[config.mk]
export PLATFORM = ihp-sg13g2
export DESIGN_NAME = alu_exec
export DESIGN_NICKNAME = d
export VERILOG_FILES = /design/src/rtl/alu_pkg.sv /design/src/rtl/alu_mul_seq.sv /design/src/rtl/alu_exec.sv
export SDC_FILE = /design/constraint.sdc
export NUM_CORES = 1
export LEC_CHECK = 0
export ABC_AREA = 1
export BUFFER_PORTS_ARGS = -buffer_cell sg13g2_buf_2
export CORE_MARGIN = 24
export CORE_UTILIZATION = 61
export CTS_CLUSTER_DIAMETER = 100
export CTS_CLUSTER_SIZE = 7
export DETAILED_ROUTE_END_ITERATION = 6
export PLACE_DENSITY_LB_ADDON = 0.1
export SETUP_SLACK_MARGIN = 0.2
export SLEW_MARGIN = 20
export SYNTH_ARGS = -nofsm -noshare
export SYNTH_HDL_FRONTEND = slang
export SYNTH_SLANG_ARGS = --single-unit
[constraint.sdc]
create_clock -name clk -period 2.1 [get_ports clk]
set_input_delay 0 -clock clk [delete_from_list [all_inputs] [get_ports clk]]
set_output_delay 0 -clock clk [all_outputs]
set_load 0.05 [all_outputs]
[src/rtl/alu_pkg.sv]
// alu_pkg: shared definitions for the ALU execute block.
//   - ALU_WIDTH : default operand/result width
//   - OP_*      : 4-bit opcode encodings (0xD..0xF reserved)
//   - alu_state_e : execute FSM state encoding
//   - FLAG_*    : bit positions inside the {V,S,C,Z} flags vector
package alu_pkg;

   localparam int unsigned ALU_WIDTH = 8;

   localparam logic [3:0] OP_ADD  = 4'h0;
   localparam logic [3:0] OP_SUB  = 4'h1;
   localparam logic [3:0] OP_AND  = 4'h2;
   localparam logic [3:0] OP_OR   = 4'h3;
   localparam logic [3:0] OP_XOR  = 4'h4;
   localparam logic [3:0] OP_NOT  = 4'h5;
   localparam logic [3:0] OP_INC  = 4'h6;
   localparam logic [3:0] OP_DEC  = 4'h7;
   localparam logic [3:0] OP_SHL  = 4'h8;
   localparam logic [3:0] OP_SHR  = 4'h9;
   localparam logic [3:0] OP_MUL  = 4'hA;
   localparam logic [3:0] OP_CMP  = 4'hB;
   localparam logic [3:0] OP_PASS = 4'hC;

   typedef enum logic [1:0] {
      StIdle = 2'd0,
      StExec = 2'd1,
      StMul  = 2'd2,
      StDone = 2'd3
   } alu_state_e;

   localparam int unsigned FLAG_Z = 0;
   localparam int unsigned FLAG_C = 1;
   localparam int unsigned FLAG_S = 2;
   localparam int unsigned FLAG_V = 3;

endpackage

[src/rtl/alu_mul_seq.sv]
// alu_mul_seq: sequential shift-add multiplier, one multiplier bit per cycle.
//   clk, rst_n : clock, asynchronous active-low reset
//   start_i    : load operands and clear counter/partial product
//   a_i, b_i   : multiplicand, multiplier
//   cnt_o      : current step counter (0..WIDTH-1)
//   prod_o     : partial product including the current step's contribution
//   done_o     : high during the final step; prod_o then holds the full product
module alu_mul_seq
   import alu_pkg::*;
#(
   parameter int unsigned WIDTH = ALU_WIDTH
) (
   input  logic                          clk,
   input  logic                          rst_n,
   input  logic                          start_i,
   input  logic [WIDTH-1:0]              a_i,
   input  logic [WIDTH-1:0]              b_i,
   output logic [$clog2(WIDTH)-1:0]      cnt_o,
   output logic [2*WIDTH-1:0]            prod_o,
   output logic                          done_o
);

   localparam int unsigned CntW = $clog2(WIDTH);
   localparam logic [CntW-1:0] CntLast = CntW'(WIDTH - 1);

   logic [2*WIDTH-1:0] mcand_q, mcand_d;
   logic [WIDTH-1:0]   mplier_q, mplier_d;
   logic [2*WIDTH-1:0] prod_q, prod_d;
   logic [CntW-1:0]    cnt_q, cnt_d;
   logic               run_q, run_d;
   logic [2*WIDTH-1:0] prod_next;

   // Multiplicand shifts left and multiplier shifts right each step, so bit 0
   // of the multiplier always selects whether to add the aligned multiplicand.
   assign prod_next = prod_q + (mplier_q[0] ? mcand_q : '0);
   assign done_o    = run_q && (cnt_q == CntLast);
   assign prod_o    = prod_next;
   assign cnt_o     = cnt_q;

   always_comb begin
      mcand_d  = mcand_q;
      mplier_d = mplier_q;
      prod_d   = prod_q;
      cnt_d    = cnt_q;
      run_d    = run_q;
      if (start_i) begin
         mcand_d  = {{WIDTH{1'b0}}, a_i};
         mplier_d = b_i;
         prod_d   = '0;
         cnt_d    = '0;
         run_d    = 1'b1;
      end else if (run_q) begin
         prod_d   = prod_next;
         mcand_d  = mcand_q << 1;
         mplier_d = mplier_q >> 1;
         if (done_o) begin
            cnt_d = '0;
            run_d = 1'b0;
         end else begin
            cnt_d = cnt_q + CntW'(1);
         end
      end
   end

   always_ff @(posedge clk or negedge rst_n) begin
      if (!rst_n) begin
         mcand_q  <= '0;
         mplier_q <= '0;
         prod_q   <= '0;
         cnt_q    <= '0;
         run_q    <= 1'b0;
      end else begin
         mcand_q  <= mcand_d;
         mplier_q <= mplier_d;
         prod_q   <= prod_d;
         cnt_q    <= cnt_d;
         run_q    <= run_d;
      end
   end

endmodule

[src/rtl/alu_exec.sv]
// alu_exec: multi-cycle ALU execute stage with registered result and flags.
//   clk, rst_n           : clock, asynchronous active-low reset
//   start, opcode        : operation request and select (sampled in IDLE/DONE)
//   dataout_A, dataout_B : operands from register-file read ports
//   ALU_IN               : registered result to the register-file write mux
//   flags                : registered {V,S,C,Z}
//   busy                 : high in EXEC or MUL
//   done                 : high for the single DONE cycle
module alu_exec
   import alu_pkg::*;
#(
   parameter int unsigned WIDTH = ALU_WIDTH
) (
   input  logic             clk,
   input  logic             rst_n,
   input  logic             start,
   input  logic [3:0]       opcode,
   input  logic [WIDTH-1:0] dataout_A,
   input  logic [WIDTH-1:0] dataout_B,
   output logic [WIDTH-1:0] ALU_IN,
   output logic [3:0]       flags,
   output logic             busy,
   output logic             done
);

   localparam int unsigned Msb = WIDTH - 1;
   localparam int unsigned CntW = $clog2(WIDTH);

   alu_state_e         state_q, state_d;
   logic [3:0]         op_q, op_d;
   logic [WIDTH-1:0]   a_q, a_d;
   logic [WIDTH-1:0]   b_q, b_d;
   logic [WIDTH-1:0]   alu_in_q, alu_in_d;
   logic [3:0]         flags_q, flags_d;

   logic               accept;
   logic               mul_start;
   logic [CntW-1:0]    mul_cnt;
   logic [2*WIDTH-1:0] mul_prod;
   logic               mul_done;

   logic [WIDTH:0]     sum_ext, diff_ext, inc_ext, dec_ext;
   logic [WIDTH-1:0]   ex_res;
   logic               ex_c, ex_v;
   logic               ex_wr_res, ex_wr_flags;
   logic [3:0]         ex_flags;
   logic [3:0]         mul_flags;

   assign accept    = start && ((state_q == StIdle) || (state_q == StDone));
   assign mul_start = accept && (opcode == OP_MUL);

   alu_mul_seq #(
      .WIDTH(WIDTH)
   ) u_mul (
      .clk    (clk),
      .rst_n  (rst_n),
      .start_i(mul_start),
      .a_i    (dataout_A),
      .b_i    (dataout_B),
      .cnt_o  (mul_cnt),
      .prod_o (mul_prod),
      .done_o (mul_done)
   );

   // Extra top bit carries out of ADD/INC and acts as the borrow for SUB/DEC/CMP.
   assign sum_ext  = {1'b0, a_q} + {1'b0, b_q};
   assign diff_ext = {1'b0, a_q} - {1'b0, b_q};
   assign inc_ext  = {1'b0, a_q} + {{WIDTH{1'b0}}, 1'b1};
   assign dec_ext  = {1'b0, a_q} - {{WIDTH{1'b0}}, 1'b1};

   always_comb begin
      ex_res      = alu_in_q;
      ex_c        = 1'b0;
      ex_v        = 1'b0;
      ex_wr_res   = 1'b1;
      ex_wr_flags = 1'b1;
      case (op_q)
         OP_ADD: begin
            ex_res = sum_ext[WIDTH-1:0];
            ex_c   = sum_ext[WIDTH];
            ex_v   = (a_q[Msb] == b_q[Msb]) && (ex_res[Msb] != a_q[Msb]);
         end
         OP_SUB, OP_CMP: begin
            ex_res    = diff_ext[WIDTH-1:0];
            ex_c      = diff_ext[WIDTH];
            ex_v      = (a_q[Msb] != b_q[Msb]) && (ex_res[Msb] != a_q[Msb]);
            ex_wr_res = (op_q == OP_SUB);
         end
         OP_AND:  ex_res = a_q & b_q;
         OP_OR:   ex_res = a_q | b_q;
         OP_XOR:  ex_res = a_q ^ b_q;
         OP_NOT:  ex_res = ~a_q;
         OP_INC: begin
            ex_res = inc_ext[WIDTH-1:0];
            ex_c   = inc_ext[WIDTH];
            ex_v   = !a_q[Msb] && ex_res[Msb];
         end
         OP_DEC: begin
            ex_res = dec_ext[WIDTH-1:0];
            ex_c   = dec_ext[WIDTH];
            ex_v   = a_q[Msb] && !ex_res[Msb];
         end
         OP_SHL: begin
            ex_res = a_q << 1;
            ex_c   = a_q[Msb];
         end
         OP_SHR: begin
            ex_res = a_q >> 1;
            ex_c   = a_q[0];
         end
         OP_PASS: ex_res = b_q;
         // Reserved opcodes (MUL never reaches EXEC): leave result and flags as they are.
         default: begin
            ex_wr_res   = 1'b0;
            ex_wr_flags = 1'b0;
         end
      endcase
      ex_flags         = '0;
      ex_flags[FLAG_V] = ex_v;
      ex_flags[FLAG_S] = ex_res[Msb];
      ex_flags[FLAG_C] = ex_c;
      ex_flags[FLAG_Z] = (ex_res == '0);
   end

   always_comb begin
      mul_flags         = '0;
      mul_flags[FLAG_S] = mul_prod[Msb];
      mul_flags[FLAG_C] = (mul_prod[2*WIDTH-1:WIDTH] != '0);
      mul_flags[FLAG_Z] = (mul_prod[WIDTH-1:0] == '0);
   end

   always_comb begin
      state_d  = state_q;
      op_d     = op_q;
      a_d      = a_q;
      b_d      = b_q;
      alu_in_d = alu_in_q;
      flags_d  = flags_q;
      case (state_q)
         StIdle, StDone: begin
            if (accept) begin
               op_d    = opcode;
               a_d     = dataout_A;
               b_d     = dataout_B;
               state_d = (opcode == OP_MUL) ? StMul : StExec;
            end else begin
               state_d = StIdle;
            end
         end
         StExec: begin
            if (ex_wr_res) begin
               alu_in_d = ex_res;
            end
            if (ex_wr_flags) begin
               flags_d = ex_flags;
            end
            state_d = StDone;
         end
         StMul: begin
            // The counter value is informational here; the strobe marks the last step.
            if (mul_done && (mul_cnt == CntW'(WIDTH - 1))) begin
               alu_in_d = mul_prod[WIDTH-1:0];
               flags_d  = mul_flags;
               state_d  = StDone;
            end
         end
         default: state_d = StIdle;
      endcase
   end

   always_ff @(posedge clk or negedge rst_n) begin
      if (!rst_n) begin
         state_q  <= StIdle;
         op_q     <= '0;
         a_q      <= '0;
         b_q      <= '0;
         alu_in_q <= '0;
         flags_q  <= '0;
      end else begin
         state_q  <= state_d;
         op_q     <= op_d;
         a_q      <= a_d;
         b_q      <= b_d;
         alu_in_q <= alu_in_d;
         flags_q  <= flags_d;
      end
   end

   assign ALU_IN = alu_in_q;
   assign flags  = flags_q;
   assign busy   = (state_q == StExec) || (state_q == StMul);
   assign done   = (state_q == StDone);

endmodule

* Word level (Yosys, flattened, before mapping)
Cells that the tools add are included.
** Cells by class
- $add $sub $neg :: 6
- Reduce and logical (&&, ||, !) cells :: 26
- Muxes and demuxes :: 28
- Eq/ne operators :: 23
- Bitwise operators :: 4
** Operators by type and width (number)
- 8-bit one-hot mux with 11 select lines :: 1
- 16-bit 2-to-1 mux :: 5
- 8-bit 2-to-1 mux :: 4
- 4-bit == test, second input constant :: 5
- 16-bit adder :: 1
- 4-bit by 3-bit == test with 1-bit output, second input constant :: 4
- 8-bit logical NOT :: 2
- 8-bit one-hot mux with 2 select lines :: 1
- 12-bit OR reduction :: 1
- 10-bit OR reduction :: 1
- 8-bit by 1-bit adder with 9-bit output, second input constant :: 1
- 8-bit by 8-bit adder with 9-bit output :: 1
- 3-bit 2-to-1 mux :: 3
- 8-bit by 1-bit subtractor with 9-bit output, second input constant :: 1
- 8-bit by 8-bit subtractor with 9-bit output :: 1
- 8-bit AND :: 1
- 4-bit by 2-bit == test with 1-bit output, second input constant :: 2
- 1-bit logical AND :: 8
- 4-bit 2-to-1 mux :: 2
- 8-bit NOT :: 1
- 8-bit OR :: 1
- 4-bit one-hot mux with 2 select lines :: 1
- 8-bit nonzero test :: 1
- 8-bit bitwise XOR :: 1
- other kinds (22) :: 37
** Word-level totals
- Output and inout bits :: 14
- Input port bits :: 23
- Logic and storage cells :: 98
- Flip-flop bits (word level) :: 78

* Longest topological paths before layout
Gate-level depths: netlist of the first run.
- Depth in word-level cells :: 6
- Depth in mapped cells :: 24
- Depth with buffers taken out :: 23

* Cells and area by module
Synthesis of the first run repeated with hierarchy kept, for this count alone.
** Second synthesis, totals
- Cells, all modules :: 785
- Area, all modules :: 9886.1 um^2
** Modules (own cells, without submodules)
- alu_exec :: instances 1, area each 5506.3 um^2, seq. area each 1665.6 um^2, cells each 480
- alu_mul_seq :: instances 1, area each 4379.9 um^2, seq. area each 2155.5 um^2, cells each 305

* Worst setup path before layout of the first run
No wires, ideal clock.
- Kind :: reg-to-reg
- Start :: register u_mul.mplier_q[0]
- End :: register flags_q[1] (netlist: flags[1])
- Clock period less this slack :: 1.843 ns
- Library setup time :: 0.119 ns
- Data arrival time :: 1.725 ns
- Required time :: 1.981 ns
- Stages on the path, launching flop included :: 24
- Path slack :: 0.257 ns
- Buffers on the path :: 1
- Cell sequence :: dfrbpq_1 -> buf_16 -> nand3_1 -> o21ai_1 -> nand2_2 -> nand2_2 -> nand2_2 -> nand2_2 -> nand2_2 -> nand3_1 -> nand3_1 -> nand2_2 -> nand2_2 -> nand2_2 -> xor2_1 -> nand2_2 -> nor2_2 -> nand2_2 -> nor2_2 -> nand2_2 -> nor2_2 -> nand2_2 -> nand2_2 -> nand2_2
** Between the ends
- Longest elaborated chain between the ends :: 5
** Ends and longest elaborated chain
- start: declaration :: line alu_mul_seq.sv:27 : logic [WIDTH-1:0] mplier_q, mplier_d;
- start signal: assignment :: line alu_mul_seq.sv:74 : mplier_q <= mplier_d;
- 16-bit 2-to-1 mux :: line alu_mul_seq.sv:35 : assign prod_next = prod_q + (mplier_q[0] ? mcand_q : '0);
- 16-bit adder :: line alu_mul_seq.sv:35
- 8-bit nonzero test :: line alu_exec.sv:128 : mul_flags[FLAG_C] = (mul_prod[2*WIDTH-1:WIDTH] != '0);
- 4-bit 2-to-1 mux :: line alu_exec.sv:161 : if (mul_done && (mul_cnt == CntW'(WIDTH - 1))) begin
- 4-bit one-hot mux with 2 select lines :: line alu_exec.sv:139 : case (state_q)
- end signal: assignment :: line alu_exec.sv:185 : flags_q <= flags_d;
- end: declaration :: line alu_exec.sv:34 : logic [3:0] flags_q, flags_d;
No other way between the ends. The select of a mux whose other input is x is not followed.
A chain may end at the register's enable or synchronous reset.

* Worst setup path after layout of the first run
- Start :: register u_mul.mplier_q[0]
- End :: register u_mul.prod_q[9]
** Between the ends
- Longest elaborated chain between the ends :: 4
** Ends and longest elaborated chain
- 16-bit 2-to-1 mux :: line alu_mul_seq.sv:35
- 16-bit adder :: line alu_mul_seq.sv:35
- 16-bit 2-to-1 mux :: line alu_mul_seq.sv:52 : end else if (run_q) begin
- 16-bit 2-to-1 mux :: line alu_mul_seq.sv:46 : if (start_i) begin
- end signal: assignment :: line alu_mul_seq.sv:75 : prod_q <= prod_d;
- end: declaration :: line alu_mul_seq.sv:28 : logic [2*WIDTH-1:0] prod_q, prod_d;
No other way between the ends. The select of a mux whose other input is x is not followed.

==> results of run 1 <==
## layer usage
| layer | GRT usage (%) | wire length (um) | share of wire, % |
|---|---|---|---|
| Metal3 | 15.3 | 10100 | 44 |
| Metal5 | 0 | 51 | 0.23 |
| Metal2 | 23.6 | 10900 | 48 |
| Metal4 | 0.320 | 1570 | 6.9 |
## worst paths after layout
check | to | slack, ns | cells past startpoint
min reg2reg | u_mul.mcand_q[12] | 0.28 | 2
max in group asynchronous | ALU_IN[4] | 1.09 | 5
max | u_mul.prod_q[9] | 0.08 | 20
min | op_q[0] | 0.23 | 4
min in group asynchronous | u_mul.mcand_q[1] | 0.26 | 2
max reg2reg | u_mul.prod_q[9] | 0.08 | 20
## cell families after synthesis
family / Yosys count / share of synthesized area, %
AO/OA/AOI/OAI: 163 / 16.4
XOR/XNOR: 20 / 3.04
flip-flops: 78 / 39.9
buffers and inverters: 139 / 9.14
AND/OR/NAND/NOR: 368 / 31.4
## layout by cell type, fill, tap and decap left out, drive strengths merged, types with 6 or more instances in the layout
| cell | n |
|---|---|
| xor2 | 11 |
| a221oi | 6 |
| inv | 114 |
| nand4 | 8 |
| nor3 | 22 |
| nor2b | 12 |
| buf | 144 |
| nand2 | 167 |
| nor2 | 93 |
| dlygate4sd3 | 22 |
| a21oi | 56 |
| xnor2 | 9 |
| nand2b | 13 |
| o21ai | 82 |
| a22oi | 16 |
| dfrbpq | 78 |
| nor4 | 9 |
| nand3 | 37 |
## per-stage QoR
stage / area (sq um) / setup slack (ns) / utilization [%] / TNS [ns] / cells
finish: 11300 / 0.0843 / 74.7 / 0 / 909
global route: 11300 / -0.0449 / 74.7 / -0.0502 / 909
CTS: 10900 / 0.179 / 71.9 / 0 / 876
global placement: 9940 / 0.143 / 65.9 / 0 / 820
floorplan: 9570 / 0.257 / - / 0 / 768
detailed placement: 9940 / 0.0638 / 65.9 / 0 / 820
## critical path, delay by kind of cell (launching register included)
kind	cells	cell delay, ns
flops	1	0.22
simple gates	11	0.79
xor+xnor	1	0.16
compound gates	2	0.23
buf+inv	6	0.52
## power by group through the flow
stage | Sequential (mW) | Combinational, mW | Clock (mW)
floorplan | 3.36 | 2.46 | 0
global placement | 3.34 | 3.26 | 0
detailed placement | 3.36 | 3.35 | 0
CTS | 3.34 | 3.48 | 0.983
global route | 3.42 | 4.23 | 1.04
finish | 3.37 | 3.86 | 0.973
## state kept, by name (all words and copies together), names as in the netlist, 3 cells and up
register        count
op_q                4
u_mul.mplier_q      8
u_mul.mcand_q      16
flags               4
a_q                 8
ALU_IN              8
u_mul.prod_q       16
b_q                 8
u_mul.cnt_o         3
## final cells by class
cell class	count	area [sq um]
clock inverter	2	10.9
clock buffer	17	392
sequential	78	3830
fill	698	3820
timing repair buffer	149	1380
multi-input combinational	551	5040
inverter	112	626
## what timing repair did
item / CTS / global route
gates resized for setup: 8 / 52
endpoints found under the hold margin: 42 / 0
endpoints found under the setup margin: 5 / 13
setup buffers: 15 / 33
gates cloned: 0 / 0
pin swaps: 5 / 21
hold buffers: 22 / 0
==> impl_metrics.json, run 1 <==
{
  "grt-ovfl-total": 0,
  "ios": 37,
  "syn2layout_area_growth_pct": 17.9,
  "cap_viol_max_count": 0,
  "worstPathArrival_ns": 2.22,
  "cts_tree": "built",
  "end_kind": "flop",
  "grt_max_degree": 17,
  "core-area_sq_um": 15100,
  "drv_slew": 0,
  "comb_power_share_pct": 47.0,
  "clk_pin_slew_ns": 0.03,
  "final_nets": 932,
  "h-tree-depth": 4,
  "synth_cell_types": 29,
  "timing.hold.ws_ns": 0.227,
  "die_area_sq_um": 30000,
  "start_kind": "flop",
  "ys_ff_latch": 78,
  "rows": 32,
  "grt_pass1_vias": 5462,
  "die_w_um": 173,
  "status": "finished with violations",
  "critPathMaxFanout": 5,
  "cts.sinks": 78,
  "p_per_area_nw_per_um2": 728,
  "viasPerCell": 6.39,
  "power.share.sequential_pct": 41.1,
  "ys.flop_type": "dfrbpq_1",
  "drtIter0Drc": 385,
  "syn-cell-area_sq_um": 9570,
  "path_cells": "nand3_1 -> o21ai_1 -> nand2_2 -> nand2_2 -> nand2_2 -> nand2_2 -> nand2_2 -> nand3_1 -> nand3_1 -> nand2_2 -> nand2_2 -> nand2_2 -> xor2_1 -> buf_1 -> buf_1 -> buf_1 -> buf_1 -> buf_1 -> buf_2 -> o21ai_1",
  "yosys_warnings": 1,
  "leakage_nw": 311,
  "vias": 5806,
  "worstHoldStart": "opcode[0]",
  "reg2reg_from": "u_mul.mplier_q[0]",
  "clock_latency_ns": 0.33,
  "cts_buffer_depth": 2,
  "fin_worst_skew_ns": 0.00393,
  "yosysMostFrequentCell": "nand2_1",
  "hold_path_class": "primary input to flop",
  "swShare_pct": 40.4,
  "drc": 0,
  "tightest_slew_ns": 0.432,
  "power.internal_mw": 4.90,
  "syn_area_per_cell_sq_um": 12.5,
  "antenna_found_initial": 0,
  "routed_wl_um": 22600,
  "postRouteAntennaNets": 0,
  "synth.top_cell.area_share_pct": 39.9,
  "yosysTopAreaCell": "dfrbpq_1",
  "die-height_um": 173,
  "grt_pass1_wl_um": 34500,
  "start_util_pct": 63.4,
  "cp_common_cell": "nand2_2",
  "synth_seq_area_share_pct": 39.9,
  "synth.area.top_cells": "dfrbpq_1 (40%), nand2_1 (11%), o21ai_1 (7.8%)",
  "violations": "max-fanout violations",
  "crit_type": "flop to flop",
  "cp_slowest_cell": "dfrbpq_2",
  "fin_crit_ns": 2.02,
  "antenna_cells": 0,
  "period_share_pct": 96.0,
  "power.switching_mw": 3.31,
  "drive_above_1_share_pct": 16.0,
  "critPathLaunch": "u_mul.mplier_q[0]",
  "slowest_delay_ns": 0.22,
  "required_ns": 2.30,
  "port_buffers": 36,
  "wl_per_cell_um": 24.9,
  "dp_hpwl_um": 16700,
  "hold_viol_final": 0,
  "nWellTaps": 0,
  "drt_pre_antenna_iters": 5,
  "ir_worst_vdd_uv": 16700,
  "drv_fanout": 1,
  "numCtsBuffers": 17,
  "max_slew_margin_pct": 82.8,
  "cts-root-buf": "buf_4",
  "p_total_mw": 8.21,
  "p_clk_share_pct": 11.9,
  "fmax_mhz": 496,
  "yosys-top-cells-count": "nand2_1 (147), inv_1 (110), nor2_1 (86)",
  "grtUsageTotal_pct": 9.58,
  "setup_violations": 0,
  "gp_congestion": 0.534,
  "rsz0062_at_grt": "yes",
  "syn_inst": 768,
  "synth_nets": 791
}
Power figures use the tool's default switching activity.
==> run 2: changes to the inputs <==
==> constraint.sdc (replaced) <==
create_clock -name clk -period 2.1 [get_ports clk]
set_input_delay 0.21 -clock clk [delete_from_list [all_inputs] [get_ports clk]]
set_output_delay 0.21 -clock clk [all_outputs]
set_load 0.05 [all_outputs]
==> run 2 against run 1 <==
The flow still finishes with violations (max-fanout violations). Hold slack lost 0.16 ns. Global-route usage shrank 0.38 points. Die area is the same. Sequential share of layout area grew 1.6 points. Combinational power shrank 4%. Register-to-register slack gained 0.12 ns. Fmax grew 6.1%. Sequential cell count is the same. Core utilization shrank 3.3 points. Clock-buffer cell count is the same. Critical path depth grew 1. Highest routed layer unchanged.
==> impl_metrics.json, run 2 (synthesized netlist as in run 1, its figures left out) <==
{
  "gp_congestion": 0.521,
  "ctsHoldBuffers": 0,
  "core-area_sq_um": 15100,
  "nWellTaps": 0,
  "die_w_um": 173,
  "clock_latency_ns": 0.33,
  "routed_wl_um": 21200,
  "setup_ws_ns": 0.200,
  "cts_buffer_depth": 2,
  "dp_slack_ns": 0.0881,
  "h-tree-depth": 4,
  "hold_viol_final": 0,
  "cts-root-buf": "buf_4",
  "finalSetupTns_ns": 0,
  "antenna_found_initial": 0,
  "port_buffers": 36,
  "grt_max_degree": 17,
  "grt-ovfl-total": 0,
  "top_regs": "u_mul.mcand_q (16), u_mul.prod_q (16)",
  "start_kind": "flop",
  "die_area_sq_um": 30000,
  "grt_pass1_vias": 5281,
  "viasPerCell": 6.31,
  "wl_metal3_um": 9800,
  "setup_violations": 0,
  "fin_worst_skew_ns": 0.00691,
  "p_total_mw": 8.04,
  "status": "finished with violations",
  "crit_type": "flop to flop",
  "vias": 5523,
  "fmax_mhz": 526,
  "busiest_layer": "Metal2",
  "worstPathArrival_ns": 2.11,
  "cap_viol_max_count": 0,
  "rows": 32,
  "antenna_cells": 0,
  "drc": 0,
  "drv_slew": 0,
  "final_cell_mix": "nand2_1 (130), inv_1 (110), o21ai_1 (82)",
  "drv_fanout": 1,
  "tightest_slew_ns": 0.398,
  "wl_metal4_um": 1230,
  "drive_above_1_share_pct": 15.1,
  "critPathMaxFanout": 8,
  "wl_metal2_um": 10200,
  "p_per_area_nw_per_um2": 746,
  "rsz0062_at_grt": "yes",
  "fin_crit_ns": 1.90,
  "postRouteAntennaNets": 0,
  "leakage_nw": 324,
  "end_kind": "flop",
  "ios": 37,
  "drtIter0Drc": 428,
  "required_ns": 2.31,
  "final_nets": 898,
  "period_share_pct": 90.5,
  "final_common_cell": "nand2_1",
  "timing.hold.ws_ns": 0.0670,
  "grtUsageTotal_pct": 9.20,
  "ir_worst_vdd_uv": 12900,
  "max_slew_margin_pct": 84.1,
  "drt_pre_antenna_iters": 4,
  "dp_hpwl_um": 16600,
  "cts.sinks": 78,
  "grtUsagemetal2_pct": 21.7,
  "grt_use_metal4_pct": 0.320,
  "final_util_pct": 71.4,
  "start_util_pct": 63.4,
  "cts_tree": "built",
  "clk_pin_slew_ns": 0.03,
  "violations": "max-fanout violations",
  "syn2layout_area_growth_pct": 12.7,
  "die-height_um": 173,
  "wl_per_cell_um": 24.3,
  "grt_pass1_wl_um": 32800,
  "numCtsBuffers": 17,
  "use_metal3_pct": 15.5,
  "hold_path_class": "primary input to flop"
}
run 2: cell types whose count changed in the layout (fill, tap and decap cells not counted), moves of 3 or more:
cell,before,now
dlygate4sd3_1,22,0
buf_1,84,74
inv_1,105,110
inv_2,9,4
nor2_1,76,79
nor2_2,17,14
run 2: path summary, 6_finish.rpt:
kind                                          end               from  slack [ns]  depth (start not counted)
max in group asynchronous               ALU_IN[6]              rst_n        1.41                          4
worst min-delay path                      op_q[2]          opcode[2]        0.07                          3
worst min register to register  u_mul.mcand_q[10]   u_mul.mcand_q[9]        0.29                          2
min in group asynchronous        u_mul.prod_q[10]              rst_n        0.26                          2
worst max-delay path                     flags[0]  u_mul.mplier_q[0]        0.20                         21
worst max register to register           flags[0]  u_mul.mplier_q[0]        0.20                         21
run 2: critical path, cell delays in order (launching register included):
cell      delay [ns]
dfrbpq_2        0.22
buf_8           0.09
nand3_1         0.09
nor2b_2         0.12
nand2_2         0.03
nand2_2         0.06
nand2_2         0.04
nand2_2         0.05
nand2_2         0.04
nand3_1         0.09
buf_1           0.09
buf_1           0.07
buf_1           0.07
buf_1           0.07
buf_1           0.06
buf_1           0.07
nand2_1         0.04
xor2_1          0.17
inv_2           0.07
and2_1          0.09
a21oi_2         0.06
a22oi_1         0.07
run 2: cell type report:
type	count	area, sq um
Inverter	112	617
Clock buffer	17	392
Fill cell	760	4310
Timing Repair Buffer	115	924
Clock inverter	2	10.9
Sequential cell	78	3830
Multi-Input combinational cell	551	5000
run 2: metal layers:
layer	share of wire [%]	vias up
Metal1	-	2762
Metal2	48	2510
Metal3	46	247
Metal4	5.8	4
Metal5	0.17	-
run 2: what timing repair did:
action | in CTS | in global routing
gates resized for setup | 9 | 37
endpoints found under the hold margin | 0 | 0
pin swaps | 3 | 14
endpoints found under the setup margin | 3 | 11
setup buffers | 5 | 31
run 2: through the flow:
stage	cells	instance area, sq um
finish	875	10800
global route	875	10800
CTS	844	10400
detailed placement	820	9950
global placement	820	9950
floorplan	768	9570
run 2: power by group:
| part | switching [mW] | internal [mW] |
|---|---|---|
| sequential | 0.370 | 2.99 |
| combinational | 2.45 | 1.26 |
| clock | 0.395 | 0.576 |
| total | 3.22 | 4.82 |
